## config.mk

```make
export PLATFORM = asap7
export DESIGN_NAME = rdma_unpacker
export DESIGN_NICKNAME = d
export VERILOG_FILES = /design/src/rtl/rdma_unpacker.sv
export SDC_FILE = /design/constraint.sdc
export NUM_CORES = 1
export LEC_CHECK = 0
export ABC_AREA = 1
export ABC_CLOCK_PERIOD_IN_PS = 1780
export BUFFER_PORTS_ARGS = -buffer_cell BUFx2_ASAP7_75t_R
export CORE_ASPECT_RATIO = 0.9
export CORE_MARGIN = 1.2
export CORE_UTILIZATION = 58
export CORNER = WC
export CTS_CLUSTER_DIAMETER = 25
export CTS_CLUSTER_SIZE = 16
export DETAILED_ROUTE_END_ITERATION = 6
export HOLD_SLACK_MARGIN = 2.0
export PLACE_DENSITY = 0.82
export SLEW_MARGIN = 20
export SYNTH_ARGS = -nofsm -noshare
export SYNTH_HDL_FRONTEND = slang
export SYNTH_SLANG_ARGS = --single-unit
```

## constraint.sdc

```tcl
# times in ps, capacitances in fF
create_clock -name clk -period 1780 [get_ports clk]
set_input_delay 178 -clock clk [delete_from_list [all_inputs] [get_ports clk]]
set_output_delay 178 -clock clk [all_outputs]
set_load 2 [all_outputs]
```

## src/rtl/rdma_unpacker.sv

```systemverilog
// RDMA header unpacker: 4-beat 32-bit stream -> src/dst/op/counter result.
// Optional keep_slave checking when RDMA_UNPACK_KEEP_CHECK_EN is defined.
module rdma_unpacker #(
   parameter int ERR_CNT_WIDTH = 16
) (
   input  logic                     clk,
   input  logic                     rst,
   input  logic [31:0]              data_slave,
   input  logic [3:0]               keep_slave,
   input  logic                     valid_slave,
   input  logic                     last_slave,
   output logic                     ready_slave,
   output logic [47:0]              src_address,
   output logic [47:0]              dst_address,
   output logic                     operation,
   output logic [30:0]              counter,
   output logic                     valid_master,
   input  logic                     ready_master,
   output logic                     err_frame,
   output logic [ERR_CNT_WIDTH-1:0] err_count
);

   typedef enum logic [1:0] {
      RECV  = 2'd0,
      DRAIN = 2'd1,
      HOLD  = 2'd2
   } state_t;

   state_t                   r_state;
   state_t                   w_next;
   logic [1:0]               r_beat;
   logic [47:0]              r_sh_src;
   logic [47:0]              r_sh_dst;
   logic [47:0]              r_src;
   logic [47:0]              r_dst;
   logic                     r_op;
   logic [30:0]              r_cnt;
   logic                     r_valid;
   logic                     r_err;
   logic [ERR_CNT_WIDTH-1:0] r_err_cnt;

   logic [31:0]              w_word;
   logic                     w_ready;
   logic                     w_acc;
   logic                     w_recv_acc;
   logic                     w_beat3;
   logic                     w_bad;
   logic                     w_commit;
   logic                     w_drop;

   assign w_word = {data_slave[7:0], data_slave[15:8],
                    data_slave[23:16], data_slave[31:24]};

   assign w_acc      = valid_slave & w_ready;
   assign w_recv_acc = w_acc & (r_state == RECV);
   assign w_beat3    = (r_beat == 2'd3);

`ifdef RDMA_UNPACK_KEEP_CHECK_EN
   logic r_bad;

   assign w_bad = r_bad | (keep_slave != 4'hf);

   // Bad-keep flag lives for one frame; cleared at every frame end.
   always_ff @(posedge clk or posedge rst) begin
      if (rst) begin
         r_bad <= 1'b0;
      end else if (w_recv_acc) begin
         r_bad <= (w_beat3 | last_slave) ? 1'b0 : w_bad;
      end
   end
`else
   logic w_unused_keep;

   assign w_unused_keep = ^keep_slave;
   assign w_bad         = 1'b0;
`endif

   // State register
   always_ff @(posedge clk or posedge rst) begin
      if (rst) begin
         r_state <= RECV;
      end else begin
         r_state <= w_next;
      end
   end

   // Next-state logic
   always_comb begin
      w_next = r_state;
      unique case (r_state)
         RECV: begin
            if (w_commit) begin
               w_next = HOLD;
            end else if (w_drop && !last_slave) begin
               w_next = DRAIN;
            end
         end
         DRAIN: begin
            if (w_acc && last_slave) begin
               w_next = RECV;
            end
         end
         HOLD: begin
            if (ready_master) begin
               w_next = RECV;
            end
         end
         default: w_next = RECV;
      endcase
   end

   // Output / control decode
   always_comb begin
      w_ready  = (r_state != HOLD);
      w_commit = 1'b0;
      w_drop   = 1'b0;
      if (w_recv_acc) begin
         if (w_beat3) begin
            w_commit = last_slave & ~w_bad;
            w_drop   = ~w_commit;
         end else begin
            w_drop   = last_slave;
         end
      end
   end

   always_ff @(posedge clk or posedge rst) begin
      if (rst) begin
         r_beat <= 2'd0;
      end else if (w_recv_acc) begin
         r_beat <= (w_beat3 | last_slave) ? 2'd0 : r_beat + 2'd1;
      end else if (r_state != RECV) begin
         r_beat <= 2'd0;
      end
   end

   // Shadow capture; beat 3 fields go straight to the outputs on commit.
   always_ff @(posedge clk or posedge rst) begin
      if (rst) begin
         r_sh_src <= '0;
         r_sh_dst <= '0;
      end else if (w_recv_acc) begin
         unique case (1'b1)
            (r_beat == 2'd0): r_sh_src[47:16] <= w_word;
            (r_beat == 2'd1): begin
               r_sh_src[15:0]  <= w_word[31:16];
               r_sh_dst[47:32] <= w_word[15:0];
            end
            (r_beat == 2'd2): r_sh_dst[31:0] <= w_word;
            default: ;
         endcase
      end
   end

   always_ff @(posedge clk or posedge rst) begin
      if (rst) begin
         r_src <= '0;
         r_dst <= '0;
         r_op  <= 1'b0;
         r_cnt <= '0;
      end else if (w_commit) begin
         r_src <= r_sh_src;
         r_dst <= r_sh_dst;
         r_op  <= w_word[31];
         r_cnt <= w_word[30:0];
      end
   end

   always_ff @(posedge clk or posedge rst) begin
      if (rst) begin
         r_valid <= 1'b0;
      end else if (w_commit) begin
         r_valid <= 1'b1;
      end else if (r_state == HOLD && ready_master) begin
         r_valid <= 1'b0;
      end
   end

   always_ff @(posedge clk or posedge rst) begin
      if (rst) begin
         r_err     <= 1'b0;
         r_err_cnt <= '0;
      end else begin
         r_err <= w_drop;
         if (w_drop && (r_err_cnt != {ERR_CNT_WIDTH{1'b1}})) begin
            r_err_cnt <= r_err_cnt + 1'b1;
         end
      end
   end

   assign ready_slave  = w_ready;
   assign src_address  = r_src;
   assign dst_address  = r_dst;
   assign operation    = r_op;
   assign counter      = r_cnt;
   assign valid_master = r_valid;
   assign err_frame    = r_err;
   assign err_count    = r_err_cnt;

endmodule

```

After elaboration in Yosys (flattened, before gate mapping)
Index checks and enable logic that the tools add are counted.
- add/sub/neg operators: 2
- equal/unequal tests: 10
- mux-type cells: 14
- bitwise operators: 4
- reductions and logical operators: 14
- operators by type and width (operator ; count):
    $add A16 B1 Y16 const B ; 1
    $ne A16 B16 Y1 const B ; 1
    $mux W2 ; 7
    $eq A2 B2 Y1 const B ; 3
    $mux W1 ; 6
    $ne A2 B2 Y1 const B ; 3
    $pmux W2 S3 ; 1
    $reduce_and A2 Y1 ; 3
    $reduce_bool A2 Y1 ; 3
    $eq A2 B1 Y1 const B ; 2
    $logic_and A1 B1 Y1 ; 4
    $logic_not A2 Y1 ; 2
    $ne A3 B2 Y1 const B ; 1
    $reduce_and A3 Y1 ; 1
    $add A2 B1 Y2 const B ; 1
    $and A1 B1 Y1 ; 2
    $logic_not A1 Y1 ; 1
    $not A1 Y1 ; 1
    $or A1 B1 Y1 ; 1
- register bits after elaboration: 246
- input bits: 41
- output and inout port bits: 147
- word-level logic and storage cells: 57

Depth between registers and ports, before layout
Gate-level depths: netlist of run 1.
- word-level depth: 8
- depth in mapped cells: 8
- gate-level depth less buffers: 7

Worst setup path before layout of run 1
Ideal clock, no wire load.
- path kind: input-to-reg
- from: input port last_slave
- to: register r_cnt[0], in the netlist counter[0]
- setup time: 34.8 ps
- arrival time: 374.4 ps
- data required time: 1745.2 ps
- setup slack: 1370.8 ps
- stages: 6
- buffers on the path: 2
- cell sequence: NAND2x1 -> NOR2x2 -> BUFx3 -> BUFx3 -> NOR2x1 -> AO21x1
- cells in the longest elaborated chain, start to end: 2
- RTL lines (what ; RTL line ; text):
    from (decl) ; 11 ; input logic last_slave,
    $mux W1 ; 118 ; if (w_beat3) begin
    $mux W1 ; 117 ; if (w_recv_acc) begin
    to (signal assigned) ; 165 ; r_cnt <= w_word[30:0];
    to (decl) ; 37 ; logic [30:0] r_cnt;
Every way passes these cells.
A chain may end at the register's enable or synchronous reset.

Worst setup path in the final report of run 1
- from: register r_beat[1]
- to: register r_src[22], in the netlist src_address[22]
- cells in the longest elaborated chain, start to end: 3
- RTL lines (what ; RTL line ; text):
    from (decl) ; 31 ; logic [1:0] r_beat;
    from (signal assigned) ; 131 ; r_beat <= (w_beat3 | last_slave) ? 2'd0 : r_beat + 2'd1;
    $eq A2 B2 Y1 ; 56 ; assign w_beat3 = (r_beat == 2'd3);
    $mux W1 ; 118 ;
    $mux W1 ; 117 ;
    to (signal assigned) ; 162 ; r_src <= r_sh_src;
    to (decl) ; 34 ; logic [47:0] r_src;
Every way passes these cells.

==> results.md, run 1 <==
* Seq cells post-synth at 246
* DRC violations left at 0
* Cells after synthesis at approximately 1100
* Run status: complete, no violations
* First-pass GRT wire length at 4720 um
* Power Density at 1880 nW/um2
* Hold buffers post-CTS at 0
* Setup Viol. Count Final at 0
* DRT iter0 DRCs at between 300 and 400
* Setup bufs post-CTS at 0
* Area grow syn2layout at 18.1%
* TNS Setup at 0 ps
* Final clock skew at 9.90 ps
* GP Congestion at 0.538
* I/O Pins at 188
* Area of the multi-input gates at 53.0 um2
* CTS root buf: BUFx4
* RSZ-0062 raised after global routing: no
* Finished Core Util at 70.0%
* Die Area at approximately 370 um2
* Largest net degree at the start of global routing at 85
* Sequential element share of the synthesized area at 57.0%
* Synthesized area per cell at between 0.1 and 0.15 um2
* Max clock buf depth at 3
* Final hold vios at 0
* Worst EP required at 1903 ps
* # diodes at 0
* H-tree depth at 1
* Die Wd at 20.1 um
* Min cycle time layout at 758 ps
* Dpl hpwl at 2030 um
* CP Class: reg2reg
* Vias in the first global route at 9635
* Cts bufs inserted at 19
* Routed vias at 10500
* Post-route ant nets at 0
* CTS tree: built
* Cts repair resizes at 0
* P_leak at around 1900 nW
* Avg WL per Cell at 1.73 um
* Die height at 18.3 um
* Crit. End Element: register
* Worst EP arrival at roughly 900 ps
* Relative slew slack at between 10% and 20%
* Slew Limit Fails at 0
* Hold WC Path Type: in2async
* Crit-path max FO at 48
* Via/cell ratio at 6.22
* Commonest non-fill, non-tap cell in the layout: INVx1
* GRT Util Overall at 9.39%
* Clock latency on the worst-skew pair at about 130 ps
* Clock sinks at 246
* Share of layout cells above drive strength 1 at 16.2%
* Filler cell count at 1434
* Initial Util at roughly three fifths
* Synth Warn # at 1
* CTS clock-pin slew for the worst setup and hold paths at around 28 ps
* Pre-antenna DRT Iters at 4
* M2 Wirelength at between 1000 and 1500 um
* Row Count at 58
* Gr ovfl total at 0
* FF/Latch Area at 93.3 um2
* Netlist Area Pre-Place at 163 um2
* Final wirelength at around 2900 um
* Nets at 1605
* WL M3 at 1430 um
* Worst vdd ir at 0.694 mV
* Most frequent cells in the layout: INVx1, DFFASRHQNx1, TIEHIx1, NOR2x1, AO21x1
* F_max at 1320 MHz
* Tcrit/Tclk final at a little over two fifths
* Final Power at 0.363 mW
* Top sig layer: M5
* I/O Buffers at 183
* CP startpoint kind: register
* Worst Max-Slew Pin Slew at 259 ps
* Total core area at 276 um2
* Max-cap violations at 0
* Distinct cells, synth at 27
* Final Hold Slack at approximately 70 ps
* DR WL M4 at 306 um
==> logic make-up (layout without fill, tap and decap cells) <==
family,count (synthesis),after routing,synth area share [%]
AOI/OAI and AO/OA,259,259,14.9
buffers and inverters,339,512,10.5
other,1,246,0.0268
DFF,246,246,57.0
and+or+nand+nor,287,287,16.1
xor gates and xnor gates,14,14,1.37
==> synth_stat cells <==
cell type	n	area [um2]
INVx1	285	12.5
DFFASRHQNx1	246	93.3
NOR2x1	213	18.6
AO21x1	199	17.4
OAI21x1	55	6.42
NAND2x1	49	4.29
BUFx2	28	2.04
BUFx3	15	1.31
XOR2x2	14	2.25
BUFx6f	7	1.02
NAND2x2	6	0.875
NAND3x1	6	0.962
NOR2x2	4	0.583
NOR3x1	3	0.481
AND3x1	2	0.175
INVx2	2	0.117
OR3x1	2	0.175
AND2x2	1	0.0875
AO22x1	1	0.131
AO32x1	1	0.117
AOI21x1	1	0.117
AOI22x1	1	0.146
BUFx4f	1	0.117
INVx3	1	0.0729
OA21x2	1	0.102
OR4x1	1	0.102
TIEHIx1	1	0.0437
==> power breakdown <==
part	leakage (nW)	switching, mW	internal [mW]	total (mW)
sequential	648	0.0167	0.165	0.182
combinational	1160	0.0640	0.0510	0.116
clock	61.6	0.0384	0.0268	0.0653
==> through the flow <==
stage | cells | area [um2] | setup WS (ps)
2_1_floorplan | 1391 | 174 | 408
3_3_place_gp | 1649 | 187 | 1012
3_5_place_dp | 1649 | 187 | 1003
4_1_cts | 1670 | 191 | 1042
5_1_grt | 1680 | 193 | 1000
6_report | 1680 | 193 | 1022
==> critical path, stage by stage, from the launching register on <==
cell,delay [ps]
DFFASRHQNx1,124
NOR2x1,42
NAND2x1,35
NOR2x2,95
BUFx5,103
BUFx16f,58
BUFx12f,45
BUFx3,116
NOR2x1,43
AO21x1,40
==> state kept, by name, summed over array words and instances, names as in the netlist <==
name and flops:
operation 1, src_address 48, r_sh_src 48, r_beat 2, err_frame 1, r_state 2, dst_address 48, r_sh_dst 48
valid_master 1, counter 31, err_count 16
==> path summary, 6_finish.rpt <==
check                                         start                     endpoint  slack, ps  depth (start not counted)
setup / recovery              r_beat[1]$_DFFE_PP0P_  src_address[22]$_DFFE_PP0P_       1022                          9
hold / removal                                  rst  src_address[22]$_DFFE_PP0P_         70                          2
setup reg to reg              r_beat[1]$_DFFE_PP0P_  src_address[22]$_DFFE_PP0P_       1022                          9
hold reg to reg            err_count[2]$_DFFE_PP0P_     err_count[2]$_DFFE_PP0P_         93                          1
max in group asynchronous                       rst     r_sh_dst[18]$_DFFE_PP0P_       1333                          6
min in group clk                     data_slave[18]      counter[10]$_DFFE_PP0P_         72                          2
==> cell type report <==
class / instances / area share, %
inverter: 288 / 6.58
clock buffer: 19 / 1.61
tie: 246 / 5.57
multi-input combinational: 560 / 27.5
timing repair buffer: 203 / 8.59
tap: 116 / 1.75
sequential: 246 / 48.3
clock inverter: 2 / 0.113
==> per-layer routing <==
metal / global-route usage, % / vias to the layer above
M1: - / 3964
M2: 22.8 / 5730
M3: 19.0 / 632
M4: 2.47 / 129
M5: 2.00 / 0
M6: 0 / 0
M7: 0 / -
Note: power is estimated with default switching activity, not from simulation.
==> inputs of run 2 (changes only) <==
--- a/config.mk
+++ b/config.mk
@@ -6,17 +6,17 @@
 export NUM_CORES = 1
 export LEC_CHECK = 0
 export ABC_AREA = 1
-export ABC_CLOCK_PERIOD_IN_PS = 1780
+export ABC_CLOCK_PERIOD_IN_PS = 690
 export BUFFER_PORTS_ARGS = -buffer_cell BUFx2_ASAP7_75t_R
 export CORE_ASPECT_RATIO = 0.9
 export CORE_MARGIN = 1.2
-export CORE_UTILIZATION = 58
+export CORE_UTILIZATION = 52
 export CORNER = WC
 export CTS_CLUSTER_DIAMETER = 25
 export CTS_CLUSTER_SIZE = 16
 export DETAILED_ROUTE_END_ITERATION = 6
 export HOLD_SLACK_MARGIN = 2.0
-export PLACE_DENSITY = 0.82
+export PLACE_DENSITY = 0.78
 export SLEW_MARGIN = 20
 export SYNTH_ARGS = -nofsm -noshare
 export SYNTH_HDL_FRONTEND = slang
==> constraint.sdc (replaced) <==
# times in ps, capacitances in fF
create_clock -name clk -period 690 [get_ports clk]
set_input_delay 69 -clock clk [delete_from_list [all_inputs] [get_ports clk]]
set_output_delay 69 -clock clk [all_outputs]
set_load 2 [all_outputs]
==> results.md, run 2 (synthesis gave the netlist of run 1 again) <==
* Die height at between 15 and 20 um
* I/O Buffers at 183
* CTS root buf: BUFx4
* CP Class: reg2reg
* Non-Filler Instances at 1765
* Crit-path max FO at 63
* Row Count at 61
* Most frequent cells in the layout: INVx1, BUFx2, DFFASRHQNx1, TIEHIx1, NOR2x1
* Final clock skew at about 10 ps
* Power Density at 4730 nW/um2
* DP Worst Slack at 200 ps
* Area grow syn2layout at 21.4%
* DRC violations left at 0
* Total core area at 307 um2
* P_int at roughly 0.63 mW
* Die Wd at around 21 um
* Top Usage Layer GRT: M2
* Worst Max-Slew Pin Slew at 245 ps
* Final Power at 0.940 mW
* Commonest non-fill, non-tap cell in the layout: INVx1
* GRT M3 Usage at between 10% and 20%
* Clock network fraction of total power at 17.9%
* GRT Util Overall at 8.87%
* M4 track demand over resource at ~2.4%
* Largest net degree at the start of global routing at 96
* CTS clock-pin slew for the worst setup and hold paths at 30 ps
* Worst EP arrival at 623 ps
* Gr ovfl total at 0
* # diodes at 0
* Hold WC Path Type: in2reg
* P_leak at a little under 2000 nW
* First-pass GRT wire length at 4860 um
* GP Congestion at 0.535
* Final wirelength at ~3000 um
* Post-route ant nets at 0
* Pre-antenna DRT Iters at 4
* RSZ-0062 raised after global routing: no
* Slew Limit Fails at 0
* F_max at 1990 MHz
* Setup Viol. Count Final at 0
* Vias in the first global route at 9906
* Share of layout cells above drive strength 1 at 20.3%
* Final hold vios at 0
* CP startpoint kind: register
* Worst vdd ir at 1.81 mV
* I/O Pins at roughly 190
* Avg WL per Cell at 1.70 um
* Run status: complete, no violations
* Switch Pwr at 0.309 mW
* TNS Setup at 0 ps
* Routed vias at between 10000 and 15000
* Sw frac at 32.8%
* Post-Place Cells at 1662
* Gate power share at 32.3%
* Min cycle time layout at about 500 ps
* Worst EP required at 811 ps
* CTS tree: built
* Clock sinks at around 250
* H-tree depth at 1
* Final Hold Slack at around 11 ps
* Nets at 1685
* Initial Util at between 50% and 60%
* Max-cap violations at 0
* DRT iter0 DRCs at 322
* Relative slew slack at 23.5%
* Via/cell ratio at about 6.1
* Cts bufs inserted at 19
* Setup bufs post-CTS at 0
* Crit. End Element: register
* Tcrit/Tclk final at 72.7%
* Die Area at between 400 and 500 um2
* Clock latency on the worst-skew pair at approximately 130 ps
* Flop pwr share at 49.8%
* Dpl hpwl at 2050 um
* GR Util M2 at about a fifth
* Max clock buf depth at 3
* Final worst slack at 188 ps
## run 2: cell count changes in the layout (fill, tap and decap cells not counted), sizes merged
| cell | change |
|---|---|
| BUF | +80 |
| INV | -1 |
## run 2: layout make-up
| cell class | instances | area, um2 |
|---|---|---|
| repair buffers | 283 | 21.9 |
| clock buffers | 19 | 3.11 |
| multi-input cells | 560 | 53.0 |
| tie cells | 246 | 10.8 |
| inverters | 288 | 12.7 |
| clock inverters | 1 | 0.146 |
| well taps | 122 | 3.56 |
| flip-flops and latches | 246 | 93.3 |
| fillers | 1625 | 108 |
## run 2: timing repair
item,CTS,global route
hold endpoints to repair,157,29
gates resized for setup,0,0
hold buffers,68,11
## run 2: critical path: stages, from the launching register on
cell and delay [ps]:
DFFASRHQNx1 124, NOR2x1 41, NAND2x1 35, NOR2x2 81
BUFx6f 101, NOR2x1 41, AO21x1 40
## run 2: through the flow
stage / utilization (%) / cell area [um2]
finish: 64.7 / 199
global route: 64.7 / 199
CTS: 64.1 / 197
detailed placement: 61.4 / 188
global placement: 61.4 / 188
floorplan: - / 174
## run 2: power groups by stage
stage	sequential [mW]	clock [mW]	combinational, mW
finish	0.468	0.168	0.304
global route	0.473	0.181	0.325
CTS	0.468	0.171	0.301
detailed placement	0.476	0	0.294
global placement	0.474	0	0.290
floorplan	0.472	0	0.241
## run 2: path summary, 6_finish.rpt
check	startpoint	end	slack, ps	cells past startpoint
worst max register to register	r_beat[1]$_DFFE_PP0P_	counter[11]$_DFFE_PP0P_	188	6
worst min-delay path	data_slave[28]	r_sh_dst[36]$_DFFE_PP0P_	11	4
max in group asynchronous	rst	dst_address[10]$_DFFE_PP0P_	443	7
min in group asynchronous	rst	dst_address[38]$_DFFE_PP0P_	27	5
worst max-delay path	r_beat[1]$_DFFE_PP0P_	counter[11]$_DFFE_PP0P_	188	6
worst min register to register	err_count[15]$_DFFE_PP0P_	err_count[15]$_DFFE_PP0P_	89	1
## run 2: routing by layer
layer	wire length, um	vias to the layer above	part of all wire, %
M1	-	4123	-
M2	1130	5828	38
M3	1470	601	49
M4	294	129	9.8
M5	106	0	3.5
M6	0	0	0
M7	0	-	0
==> inputs of run 3 (changes only) <==
--- a/config.mk
+++ b/config.mk
@@ -6,17 +6,17 @@
 export NUM_CORES = 1
 export LEC_CHECK = 0
 export ABC_AREA = 1
-export ABC_CLOCK_PERIOD_IN_PS = 690
+export ABC_CLOCK_PERIOD_IN_PS = 510
 export BUFFER_PORTS_ARGS = -buffer_cell BUFx2_ASAP7_75t_R
 export CORE_ASPECT_RATIO = 0.9
 export CORE_MARGIN = 1.2
-export CORE_UTILIZATION = 52
+export CORE_UTILIZATION = 58
 export CORNER = WC
 export CTS_CLUSTER_DIAMETER = 25
 export CTS_CLUSTER_SIZE = 16
 export DETAILED_ROUTE_END_ITERATION = 6
 export HOLD_SLACK_MARGIN = 2.0
-export PLACE_DENSITY = 0.78
+export PLACE_DENSITY = 0.82
 export SLEW_MARGIN = 20
 export SYNTH_ARGS = -nofsm -noshare
 export SYNTH_HDL_FRONTEND = slang
==> constraint.sdc (replaced) <==
# times in ps, capacitances in fF
create_clock -name clk -period 510 [get_ports clk]
set_input_delay 51 -clock clk [delete_from_list [all_inputs] [get_ports clk]]
set_output_delay 51 -clock clk [all_outputs]
set_load 2 [all_outputs]
==> results.md, run 3 (synthesis gave the netlist of run 1 again) <==
* Total core area at 276 um2
* Tcrit/Tclk final at 94.5%
* First-pass GRT wire length at 5040 um
* Filler cell count at 1417
* Vias in the first global route at 10200
* Routed vias at 11000
* Cts bufs inserted at 19
* Min cycle time layout at between 400 and 500 ps
* Non-Filler Instances at between 1500 and 2000
* Relative slew slack at approximately 33%
* F_max at 2080 MHz
* GP Congestion at roughly 0.53
* M2 Wirelength at 1140 um
* Final wirelength at 3100 um
* DRT iter0 DRCs at 272
* Post-route ant nets at 0
* Via/cell ratio at between 6 and 7
* Avg WL per Cell at 1.73 um
* Gr ovfl total at 0
* I/O Buffers at 183
* Top sig layer: M5
* Nets at approximately 1700
* Max clock buf depth at 3
* CTS root buf: BUFx4
* CP Cell Sequence: NOR2x1, NAND2x1, NOR2x2, BUFx3, BUFx6f, NOR2x1, AO21x1, BUFx2
* TNS Setup at 0 ps
* CTS clock-pin slew for the worst setup and hold paths at 29 ps
* Setup Viol. Count Final at 0
* CP max stage delay at around 120 ps
* Clock sinks at roughly 250
* Pre-antenna DRT Iters at 3
* # diodes at 0
* Worst flop-to-flop path startpoint: r_beat[1]$_DFFE_PP0P_
* Reg2reg end: counter[9]$_DFFE_PP0P_
* CP Class: reg2reg
* RSZ-0062 raised after global routing: no
* Crit. End Element: register
* Commonest non-fill, non-tap cell in the layout: BUFx2
* GRT Util Overall at 10.1%
* Worst R2R Path Depth at 8
* Max-cap violations at 0
* CP max-delay cell: DFFASRHQNx1
* Hold WC Path Type: in2reg
* DRC violations left at 0
* Hold buffers post-CTS at 105
* Share of layout cells above drive strength 1 at 21.9%
* Dpl hpwl at 2090 um
* Crit-path max FO at 38
* Most frequent cells in the layout: BUFx2, INVx1, DFFASRHQNx1, TIEHIx1, NOR2x1
* DR WL M4 at 287 um
* Most frequent CP cell: NOR2x1
* Post-Place Cells at 1665
* FF/Latch Area at roughly 93 um2
* Final clock skew at 10.9 ps
* Die Area at 368 um2
* Worst Hold End: r_sh_dst[46]$_DFFE_PP0P_
* Setup bufs post-CTS at 0
* Die height at 18.3 um
* Worst vdd ir at 2.34 mV
* Area of the multi-input gates at 53.0 um2
* Hold Crit Depth at 5
* Final hold vios at 0
* I/O Pins at about 190
* Row Count at 58
* Worst Max-Slew Pin Slew at between 200 and 250 ps
* Hold path startpoint: data_slave[22]
* H-tree depth at 1
* Power Density at ~6400 nW/um2
* P_leak at a little under 2000 nW
* Area grow syn2layout at 22.4%
* Cts repair resizes at 0
* Slew Limit Fails at 0
* Run status: complete, no violations
* Worst EP arrival at 582 ps
* Largest net degree at the start of global routing at 87
* Initial Util at 59.3%
* R2r setup slk at 28 ps
* Worst EP required at 610 ps
* Clock latency on the worst-skew pair at 133 ps
* CTS tree: built
* Die Wd at ~20 um
* WL M3 at 1570 um
* CP startpoint kind: register
-- run 3: critical path, delay by kind of cell (launching register included) --
family / cells / cell delay, ps
DFF: 1 / 118
buffers and inverters: 3 / 124
and+or+nand+nor: 4 / 162
AOI/OAI and AO/OA: 1 / 32
-- run 3: area by class of cell --
cell class	instances	area share, %
repair buffers	317	11.8
flip-flops and latches	246	46.6
inverters	288	6.39
tie cells	246	5.38
clock buffers	19	1.55
well taps	116	1.69
clock inverters	1	0.0728
multi-input cells	560	26.5
-- run 3: power breakdown --
group / switching, mW / leakage, nW / total (mW) / internal (mW)
registers: 0.0550 / 648 / 0.630 / 0.574
logic: 0.233 / 1250 / 0.423 / 0.189
clock network: 0.132 / 60.6 / 0.225 / 0.0929
-- run 3: worst max path at each step --
stage / slack [ps] / start / endpoint / cells after the start
5_1_grt: 13 / r_beat[1]$_DFFE_PP0P_ / r_state[0]$_DFFE_PP0P_ / 8
2_1_floorplan: 79 / rst / counter[0]$_DFFE_PP0P_ / 1
6_report: 28 / r_beat[1]$_DFFE_PP0P_ / counter[9]$_DFFE_PP0P_ / 8
3_3_place_gp: 62 / r_beat[1]$_DFFE_PP0P_ / err_count[1]$_DFFE_PP0P_ / 7
3_5_place_dp: 54 / r_beat[1]$_DFFE_PP0P_ / err_count[2]$_DFFE_PP0P_ / 7
4_1_cts: 34 / r_beat[1]$_DFFE_PP0P_ / r_state[0]$_DFFE_PP0P_ / 8
-- run 3: through the flow --
step | setup slack (ps) | utilization [%] | hold slack, ps | power (mW) | cell area, um2
floorplan | 78.8 | - | 61.6 | 0.962 | 174
global placement | 62.1 | 68.6 | 89.4 | 1.03 | 189
detailed placement | 53.9 | 68.6 | 90.0 | 1.04 | 189
CTS | 33.5 | 72.5 | 2.10 | 1.28 | 200
global route | 12.9 | 72.6 | 2.51 | 1.33 | 200
finish | 28.2 | 72.6 | 11.1 | 1.28 | 200
-- run 3: metal layers --
layer / global-route usage, % / vias to the layer above
M3: 21.3 / 687
M1: - / 4191
M7: 0 / -
M4: 2.24 / 127
M6: 0 / 0
M5: 2.02 / 0
M2: 23.9 / 6030
